**config.mk**
```make
export PLATFORM = asap7
export DESIGN_NAME = approx_mult_pipe
export DESIGN_NICKNAME = d
export VERILOG_FILES = /design/src/rtl/approx_mult_pipe.sv
export SDC_FILE = /design/constraint.sdc
export NUM_CORES = 1
export LEC_CHECK = 0
export BUFFER_PORTS_ARGS = -buffer_cell BUFx4_ASAP7_75t_R
export CAP_MARGIN = 20
export CORE_MARGIN = 1
export CORE_UTILIZATION = 61
export CORNER = BC
export CTS_BUF_LIST = BUFx4_ASAP7_75t_R
export CTS_CLUSTER_SIZE = 8
export DETAILED_ROUTE_END_ITERATION = 7
export GPL_TIMING_DRIVEN = 0
export MAX_ROUTING_LAYER = M5
export PLACE_DENSITY = 0.93
export SLEW_MARGIN = 20
export SYNTH_ARGS = -nofsm -noshare
export SYNTH_HDL_FRONTEND = slang
export SYNTH_SLANG_ARGS = --single-unit
```
**constraint.sdc**
```tcl
# times in ps, capacitances in fF
create_clock -name clk -period 400 [get_ports clk]
set_input_delay 60 -clock clk [delete_from_list [all_inputs] [get_ports clk]]
set_output_delay 60 -clock clk [all_outputs]
set_load 2 [all_outputs]
```
**src/rtl/approx_mult_pipe.sv**
```systemverilog
// approx_mult_pipe -- three-stage pipelined approximate unsigned multiplier.
//
// Each product bit column c = i+j collects the partial products a[i]&b[j].
// In approximate mode, the low APPROX_COLS columns are replaced by the OR of
// their bits, and carries out of those columns are dropped. All higher
// columns are summed exactly. Exact mode returns the true product a*b.
//
// Ports:
//   clk, rst             clock; asynchronous active-high reset
//   in_valid/in_ready    operand handshake (in_a, in_b, in_mode)
//   in_mode              0 = exact, 1 = approximate
//   out_valid/out_ready  result handshake (out_p, out_hit)
//   out_hit              result differs from the exact product
//   hit_cnt              saturating count of transferred results with out_hit=1
//   cnt_clr              synchronous clear of hit_cnt (wins over increment)
module approx_mult_pipe #(
  parameter int WIDTH       = 6,
  parameter int APPROX_COLS = 4,
  parameter int CNT_W       = 16
) (
  input  logic               clk,
  input  logic               rst,
  input  logic               in_valid,
  output logic               in_ready,
  input  logic [WIDTH-1:0]   in_a,
  input  logic [WIDTH-1:0]   in_b,
  input  logic               in_mode,
  output logic               out_valid,
  input  logic               out_ready,
  output logic [2*WIDTH-1:0] out_p,
  output logic               out_hit,
  output logic [CNT_W-1:0]   hit_cnt,
  input  logic               cnt_clr
);

  localparam int P_W = 2 * WIDTH;
  // Columns that use approximate (OR) compression.
  localparam logic [P_W-1:0] LO_MASK = (P_W'(1) << APPROX_COLS) - P_W'(1);

  // 3:2 carry-save compressor on whole rows. Returns {carry, sum}.
  function automatic logic [2*P_W-1:0] csa(input logic [P_W-1:0] x,
                                           input logic [P_W-1:0] y,
                                           input logic [P_W-1:0] z);
    logic [P_W-1:0] s;
    logic [P_W-1:0] c;
    s = x ^ y ^ z;
    c = ((x & y) | (x & z) | (y & z)) << 1;
    return {c, s};
  endfunction

  function automatic logic [CNT_W-1:0] sat_inc(input logic [CNT_W-1:0] v);
    return (&v) ? v : v + CNT_W'(1);
  endfunction

  logic             vld_p1, vld_p2, vld_p3;
  logic             adv1, adv2, adv3;

  logic [WIDTH-1:0] a_p1, b_p1;
  logic             mode_p1;

  logic [P_W-1:0]   sum_p2, car_p2;
  logic             hit_p2;

  logic [P_W-1:0]   sum_c, car_c;
  logic             hit_c;

  // A stage may move forward when its successor is empty or moving too.
  assign adv3      = !vld_p3 | out_ready;
  assign adv2      = !vld_p2 | adv3;
  assign adv1      = !vld_p1 | adv2;
  assign in_ready  = adv1;
  assign out_valid = vld_p3;

  // ---- Stage 1: operand capture ----
  always_ff @(posedge clk or posedge rst) begin
    if (rst) vld_p1 <= 1'b0;
    else if (adv1) vld_p1 <= in_valid;
  end

  always_ff @(posedge clk) begin
    if (adv1 && in_valid) begin
      a_p1    <= in_a;
      b_p1    <= in_b;
      mode_p1 <= in_mode;
    end
  end

  // Partial-product reduction to two rows plus hit detection.
  always_comb begin
    logic [P_W-1:0]   row;
    logic [P_W-1:0]   seen;
    logic [P_W-1:0]   two;
    logic [P_W-1:0]   keep;
    logic [2*P_W-1:0] cs;
    seen  = '0;
    two   = '0;
    sum_c = '0;
    car_c = '0;
    hit_c = 1'b0;
    keep  = mode_p1 ? ~LO_MASK : '1;
    for (int i = 0; i < WIDTH; i++) begin
      row   = P_W'(a_p1 & {WIDTH{b_p1[i]}}) << i;
      // Bits of one row sit in distinct columns, so overlap with earlier
      // rows marks columns holding two or more set bits.
      two   = two | (seen & row);
      seen  = seen | row;
      cs    = csa(sum_c, car_c, row & keep);
      sum_c = cs[P_W-1:0];
      car_c = cs[2*P_W-1:P_W];
    end
    // The OR row only occupies the low columns, which are otherwise empty
    // in approximate mode, so no carry can arise from them.
    cs    = csa(sum_c, car_c, mode_p1 ? (seen & LO_MASK) : '0);
    sum_c = cs[P_W-1:0];
    car_c = cs[2*P_W-1:P_W];
    hit_c = mode_p1 & (|(two & LO_MASK));
  end

  // ---- Stage 2: reduced sum/carry rows ----
  always_ff @(posedge clk or posedge rst) begin
    if (rst) vld_p2 <= 1'b0;
    else if (adv2) vld_p2 <= vld_p1;
  end

  always_ff @(posedge clk) begin
    if (adv2 && vld_p1) begin
      sum_p2 <= sum_c;
      car_p2 <= car_c;
      hit_p2 <= hit_c;
    end
  end

  // ---- Stage 3: carry-propagate add into the output register ----
  always_ff @(posedge clk or posedge rst) begin
    if (rst) begin
      vld_p3  <= 1'b0;
      out_p   <= '0;
      out_hit <= 1'b0;
    end else if (adv3) begin
      vld_p3 <= vld_p2;
      if (vld_p2) begin
        out_p   <= sum_p2 + car_p2;
        out_hit <= hit_p2;
      end
    end
  end

  always_ff @(posedge clk or posedge rst) begin
    if (rst) hit_cnt <= '0;
    else if (cnt_clr) hit_cnt <= '0;
    else if (vld_p3 && out_ready && out_hit) hit_cnt <= sat_inc(hit_cnt);
  end

endmodule

```
==> Flow_metrics.wiki, run 1 <==
{| class="wikitable"
! Metric !! Value
|-
| Number of detailed-route iterations in the first pass || 4
|-
| CP Launch Type || flip-flop
|-
| Critical path, cell by cell || BUFx2, OR2x2, XNOR2x2, FAx1, FAx1, INVx1, FAx1, FAx1, XOR2x2, OA21x2
|-
| Total wire length || approximately 900 um
|-
| Setup tns final || 0 ps
|-
| Number of levels the H-tree was split into || 3
|-
| Layout net count || about 550
|-
| Count of unique library cells instantiated by Yosys || 39
|-
| Number of vias in the routed layout || between 3,000 and 4,000
|-
| Clock latency of the later-clocked register in the worst-skew pair || 47 ps
|-
| Library cell used as clock root buffer || BUFx4
|-
| Via density || 6.52
|-
| Number of gates resized after cts || 0
|-
| Number of buffers inserted during clock tree synthesis || 9
|-
| Critical path fanouts, max || 10
|-
| Combined area of all synthesized cells || 55.7 um2
|-
| # hold bufs at CTS || 0
|-
| Footprint of the flip-flops and latches || about 21 um2
|-
| Layout fillers || 429
|-
| Setup skew after layout || about 4.3 ps
|-
| Register bit total from synthesis || 62
|-
| Total of buffers placed on input and output ports || 47
|-
| Peak supply drop || between 5000 and 6000 uV
|-
| Highest Clock Rate || 2.66 GHz
|-
| Critical path endpoint category || flip-flop
|-
| Die boundary height || between 10 and 15 um
|-
| Wire length of the first global-routing pass || about 1.6 mm
|-
| DRC errors left || 0
|-
| Sum of overflow across all layers after global routing || 0
|-
| Total count of hold-check failures in the final report || 0
|-
| Clock slew seen by the registers of the worst setup and hold paths || between 15 and 20 ps
|-
| Leading cell types in the layout, fill and taps excluded || INVx1, BUFx4, NOR2x1, DFFASRHQNx1, TIEHIx1
|-
| Switching portion of total power || 0.361
|-
| Worst hold slack || 25.3 ps
|-
| Net load switching power || roughly 310 uW
|-
| I/O pin cnt || between 40 and 50
|-
| Leakage power figure || 37.8 nW
|-
| Leading cell type in the layout, fill and taps excluded || INVx1
|-
| Slowest stage cell, crit path || FAx1
|-
| TritonCTS clock tree || built
|-
| Sequential share of power || 0.373
|-
| Setup repair after global routing missed its margin || false
|-
| CTS Buffer Depth || 2
|-
| Internal power component || ~550 uW
|-
| Share of synthesized area occupied by flip-flops and latches || 0.375
|-
| Share of the synthesized area in the top cell type || 0.218
|-
| Post-route ant nets || 0
|-
| Slew of the pin with the lowest slew margin || around 190 ps
|-
| Clock Sinks || 62
|-
| Largest net degree at the start of global routing || 33
|-
| Cell area power density || around 13,000 nW/um2
|-
| Wirelength per Cell || around 1.6 um
|-
| Cell type group with the largest total delay on the critical path || adder cells
|-
| Number of design-rule violations left by the first detailed-router iteration || 109
|-
| Core ar. || 89.8 um2
|-
| Worst-case headroom to the max-slew limit || 0.393
|-
| Number of buffers and inverters on the critical path || 2
|-
| Number of instances in the synthesized netlist || 424
|-
| Status || finished, final reports clean
|-
| Most area-consuming cells after synthesis || DFFASRHQNx1, DFFHQNx1, FAx1
|-
| Most frequent cell on the critical path || FAx1
|-
| Crit path required time || between 400 and 500 ps
|-
| Final Max Slew Viols || 0
|-
| # setup viols final || 0
|-
| Multi-input gate area in the final layout || between 20 and 30 um2
|-
| Initial Util || 0.620
|-
| Max incr delay on CP || 51 ps
|-
| Clock network power share || 0.177
|-
| Rows || 35
|-
| Synth-to-layout area growth || 17.2%
|-
| GRT Util Overall || 0.117
|-
| Synthesized area per cell || 0.131 um2
|-
| Classification of the worst-slack hold path || in -> reg
|-
| Placed wire-length estimate after detailed placement || around 740 um
|-
| Reported max-cap violation count || 0
|-
| Share of layout cells above drive strength 1 || 0.322
|-
| Critical path type || reg -> reg
|-
| Post CTS Setup Buffer Count || 0
|-
| Data arrival time of the critical path || between 400 and 500 ps
|-
| Antenna diode instance count || 0
|-
| Leading area contributor after synthesis || DFFASRHQNx1
|-
| Die Wd || about 12 um
|-
| Share of the clock period used by the worst path after layout || 0.940
|-
| Final core utilization || 0.726
|-
| Combinational fraction of design power || 0.450
|-
| Vias in the first global route || between 3,000 and 4,000
|-
| Warnings, synthesis || 1
|-
| Die footprint || 133 um2
|-
| Placer Congestion || around 0.6
|-
| Final critical path time including I/O delays and setup || approximately 380 ps
|}
==> registers in the layout, indices dropped and copies added, names as in the netlist, 5 cells and up <==
signal   cells
out_p       12
b_p1         6
hit_cnt     16
a_p1         6
car_p2       5
sum_p2      11
==> worst register-to-register path: stages (launching register included) <==
cell      delay, ps
DFFHQNx1         50
BUFx2            32
OR2x2            22
XNOR2x2          26
FAx1             50
FAx1             28
INVx1            16
FAx1             47
FAx1             51
XOR2x2           32
OA21x2           15
==> cell type report <==
class | instances | share of cell area
Clock buffer | 10 | 0.0156
Tie cell | 33 | 0.0221
Multi-Input combinational cell | 273 | 0.459
Tap cell | 70 | 0.0313
Sequential cell | 62 | 0.320
Buffer | 28 | 0.0333
Inverter | 59 | 0.0396
Timing Repair Buffer | 47 | 0.0735
Clock inverter | 6 | 0.00581
==> Yosys cell counts <==
library cell and number:
OAI21x1 15, OR2x4 1, TIEHIx1 1, OR3x1 21
DFFASRHQNx1 32, INVx1 59, OR4x2 1, NAND2x1 21
AOI21x1 8, AO21x1 29, AO222x2 1, TIELOx1 1
AOI211x1 1, XOR2x2 3, AND5x1 2, OR5x1 3
OR4x1 9, NAND3x1 1, FAx1 21, NOR2x1 36
AND4x1 5, DFFHQNx1 30, BUFx2 23, AOI22x1 1
BUFx3 4, OA31x2 2, OA22x2 2, AND2x2 7
OAI22x1 2, BUFx6f 1, OR2x2 25, OR3x4 1
NOR3x1 6, MAJx2 1, XNOR2x2 5, AOI221x1 1
AND3x1 14, OA21x2 22, OA211x2 6
==> metal layers <==
layer | wire [um] | GRT usage
M2 | 336 | 0.208
M6 | 0 | -
M5 | 23 | 0.0194
M4 | 90 | 0.0259
M3 | 471 | 0.183
M7 | 0 | -
==> power by group through the flow <==
stage	logic, mW	registers [mW]	clock network (mW)
6_report	0.387	0.321	0.153
5_1_grt	0.404	0.324	0.161
4_1_cts	0.388	0.321	0.153
3_5_place_dp	0.388	0.328	0
3_3_place_gp	0.383	0.326	0
2_1_floorplan	0.320	0.323	0
==> logic make-up (layout without fill, tap and decap cells) <==
logic type,count (synthesis),after routing,share of synthesized area
xor gates and xnor gates,8,8,0.0231
other,2,33,0.00157
adders and majority gates,22,22,0.0794
buffers and inverters,87,150,0.0854
DFF,62,62,0.375
and+or+nand+nor,153,153,0.258
AOI/OAI and AO/OA,90,90,0.178
==> stage by stage <==
step / std cells / cell area [um2] / power (mW) / worst slack [ps]
floorplan: 455 / 57.0 / 0.643 / 42.8
global placement: 572 / 63.8 / 0.709 / 26.4
detailed placement: 572 / 63.8 / 0.715 / 23.5
CTS: 588 / 65.2 / 0.863 / 24.9
global route: 588 / 65.2 / 0.889 / 14.4
finish: 588 / 65.2 / 0.860 / 24.1
==> final timing paths <==
check,from,end,slack (ps),depth (start not counted)
setup / recovery,b_p1[1],sum_p2[6],24,10
hold / removal,cnt_clr,hit_cnt[11],25,2
setup reg to reg,b_p1[1],sum_p2[6],24,10
hold reg to reg,car_p2[7],car_p2[7],36,1
max in group asynchronous,rst,hit_cnt[2],302,2
min in group asynchronous,rst,out_p[5],67,2
No activity file was read; power rests on OpenSTA's default activity.
==> run 2, diff against run 1 <==
--- a/config.mk
+++ b/config.mk
@@ -7,15 +7,14 @@
 export LEC_CHECK = 0
 export BUFFER_PORTS_ARGS = -buffer_cell BUFx4_ASAP7_75t_R
 export CAP_MARGIN = 20
-export CORE_MARGIN = 1
 export CORE_UTILIZATION = 61
 export CORNER = BC
 export CTS_BUF_LIST = BUFx4_ASAP7_75t_R
 export CTS_CLUSTER_SIZE = 8
 export DETAILED_ROUTE_END_ITERATION = 7
 export GPL_TIMING_DRIVEN = 0
-export MAX_ROUTING_LAYER = M5
 export PLACE_DENSITY = 0.93
+export RECOVER_POWER = 50
 export SLEW_MARGIN = 20
 export SYNTH_ARGS = -nofsm -noshare
 export SYNTH_HDL_FRONTEND = slang
==> run 2 against run 1 <==
- total power about the same
- critical path type unchanged
- highest routed layer unchanged
- largest cell class unchanged
- routed wire length increased by 0.33%
- critical endpoint unchanged
- cell area about the same
==> Flow_metrics.wiki, run 2 (same netlist as run 1, synthesis figures left out) <==
{| class="wikitable"
! Metric !! Value
|-
| Critical path type || reg -> reg
|-
| Clock network power share || 0.177 (about the same)
|-
| Combinational fraction of design power || 0.450 (about the same)
|-
| Number of non-filler instances in the completed layout || 588 (unchanged)
|-
| Die Wd || 11.6 um (unchanged)
|-
| Wirelength per Cell || 1.57 um (+0.33%)
|-
| I/O pin cnt || 49 (unchanged)
|-
| Critical hold path startpoint || cnt_clr
|-
| Highest Clock Rate || 2.66 GHz (-0.12%)
|-
| Flip-flop count of the largest register after layout || 16 (unchanged)
|-
| Initial Util || 0.620 (unchanged)
|-
| Die boundary height || 11.6 um (unchanged)
|-
| Number of gates resized after cts || 0 (unchanged)
|-
| Sum of internal, switching and leakage power || 860 uW (about the same)
|-
| Number of vias in the routed layout || 3,846 (+0.26%)
|-
| Status || finished, final reports clean
|-
| Synth-to-layout area growth || 17.2% (about the same)
|-
| Setup skew after layout || 3.48 ps (-0.851 ps)
|-
| Number of buffers inserted during clock tree synthesis || 9 (unchanged)
|-
| Critical path endpoint category || flip-flop
|-
| Rows || 35 (unchanged)
|-
| Data arrival time of the critical path || 414 ps (about the same)
|-
| Crit path required time || 438 ps (about the same)
|-
| # setup viols final || 0 (unchanged)
|-
| Die footprint || 133 um2 (unchanged)
|-
| Sequential share of power || 0.373 (about the same)
|-
| Sum of overflow across all layers after global routing || 0 (unchanged)
|-
| Internal power component || 549 uW (about the same)
|-
| Antenna diode instance count || 0 (unchanged)
|-
| Clock slew seen by the registers of the worst setup and hold paths || 18 ps (-2 ps)
|-
| Core ar. || 89.8 um2 (unchanged)
|-
| Library cell used as clock root buffer || BUFx4
|-
| Worst-case headroom to the max-slew limit || 0.391 (-0.00142)
|-
| Leading cell types in the layout, fill and taps excluded || INVx1, BUFx4, NOR2x1, DFFASRHQNx1, TIEHIx1
|-
| Slowest stage cell, crit path || FAx1
|-
| Setup tns final || 0 ps (unchanged)
|-
| Clock latency of the later-clocked register in the worst-skew pair || 46 ps (about the same)
|-
| Net load switching power || 311 uW (about the same)
|-
| Post CTS Setup Buffer Count || 0 (unchanged)
|-
| Critical path fanouts, max || 10 (unchanged)
|-
| Largest net degree at the start of global routing || 33 (unchanged)
|-
| Peak supply drop || 5260 uV (about the same)
|-
| Max incr delay on CP || 51 ps (about the same)
|-
| Vias in the first global route || 3,651 (-0.11%)
|-
| Via density || 6.54 (+0.26%)
|-
| Share of the clock period used by the worst path after layout || 0.941 (+0.00117)
|-
| Setup repair after global routing missed its margin || false
|-
| Final Max Slew Viols || 0 (unchanged)
|-
| Post-route ant nets || 0 (unchanged)
|-
| R2r startpoint || b_p1[1]
|-
| Layout net count || 552 (unchanged)
|-
| TritonCTS clock tree || built
|-
| Switching portion of total power || 0.361 (about the same)
|-
| Number of detailed-route iterations in the first pass || 4 (unchanged)
|-
| Total wire length || 924 um (+0.33%)
|-
| Leakage power figure || 37.7 nW (-0.18%)
|-
| Number of levels the H-tree was split into || 3 (unchanged)
|-
| GRT Util Overall || 0.0896 (-0.0270)
|-
| Placer Congestion || 0.543 (-9.2%)
|-
| Wire length of the first global-routing pass || 1.63 mm (+0.12%)
|-
| Reported max-cap violation count || 0 (unchanged)
|-
| Classification of the worst-slack hold path || in -> reg
|-
| Slew of the pin with the lowest slew margin || 195 ps (+0.454 ps)
|-
| CP Launch Type || flip-flop
|-
| Largest registers ranked by flip-flop count || hit_cnt (16), out_p (12), sum_p2 (11)
|-
| Launch point of the worst path || b_p1[1]
|-
| Cell area power density || 13,200 nW/um2 (about the same)
|-
| Total count of hold-check failures in the final report || 0 (unchanged)
|-
| CTS Buffer Depth || 2 (unchanged)
|-
| Total of buffers placed on input and output ports || 47 (unchanged)
|-
| Most frequent cell on the critical path || FAx1
|-
| Placed wire-length estimate after detailed placement || 743 um (unchanged)
|-
| Critical path, cell by cell || BUFx2, OR2x2, XNOR2x2, FAx1, FAx1, INVx1, FAx1, FAx1, XOR2x2, OA21x2
|-
| # hold bufs at CTS || 0 (unchanged)
|-
| Clock Sinks || 62 (unchanged)
|-
| Register containing the most flip-flops in the final layout || hit_cnt
|-
| Share of layout cells above drive strength 1 || 0.320 (-0.00193)
|-
| Leading cell type in the layout, fill and taps excluded || INVx1
|-
| Final critical path time including I/O delays and setup || 376 ps (+0.468 ps)
|-
| Number of design-rule violations left by the first detailed-router iteration || 127 (+17%)
|-
| DRC errors left || 0 (unchanged)
|-
| Number of placed instances with taps included || 572 (unchanged)
|}
run 2: changes by cell type in the layout (fill, tap and decap cells not counted):
cell and delta:
OR4x1 +1, BUFx3 -1, OR4x2 -1, BUFx2 +1
run 2: power by group through the flow:
| stage | registers [mW] | logic, mW | clock network (mW) |
|---|---|---|---|
| final | 0.321 | 0.387 | 0.152 |
| after global routing | 0.324 | 0.404 | 0.161 |
| after CTS | 0.321 | 0.388 | 0.153 |
| after detailed placement | 0.328 | 0.388 | 0 |
| after global placement | 0.326 | 0.383 | 0 |
| after floorplan | 0.323 | 0.320 | 0 |
run 2: final timing paths:
check	to	slack, ps	cells after the start
hold / removal	hit_cnt[11]	27	2
max in group asynchronous	hit_cnt[0]	302	2
min in group asynchronous	out_p[5]	68	2
hold reg to reg	car_p2[7]	36	1
setup / recovery	sum_p2[6]	24	10
setup reg to reg	sum_p2[6]	24	10
run 2: routing by layer:
layer | vias up | wire, um | global-route usage
M2 | 2094 | 336 | 0.205
M1 | 1489 | - | -
M4 | 35 | 91 | 0.0250
M5 | 0 | 27 | 0.0234
M7 | - | 0 | 0
M3 | 228 | 469 | 0.183
M6 | 0 | 0 | 0
run 2: worst max-delay path, delay by kind of cell (launching register included):
family	cells	cell delay [ps]
flip-flops	1	50
AND/OR/NAND/NOR	1	22
adder cells (fa/ha/maj)	4	175
buffers and inverters	2	48
XOR/XNOR	2	58
AO/OA/AOI/OAI	1	15
run 2: final cells by class:
type                    count  area [um2]
clock inverters             6       0.379
plain buffers              28        2.16
repair buffers             47        4.80
tie cells                  33        1.44
inverters                  59        2.58
multi-input cells         273        29.9
fillers                   430        24.6
flip-flops and latches     62        20.9
well taps                  70        2.04
clock buffers              10        1.02
run 2: per-stage QoR:
stage	setup slack, ps	hold WS [ps]	instance area, um2	util
after floorplan	42.8	34.0	57.0	-
after global placement	26.5	34.9	63.8	0.711
after detailed placement	23.5	35.6	63.8	0.711
after CTS	25.0	25.3	65.2	0.726
after global routing	14.2	24.7	65.2	0.726
final	23.7	26.7	65.2	0.726
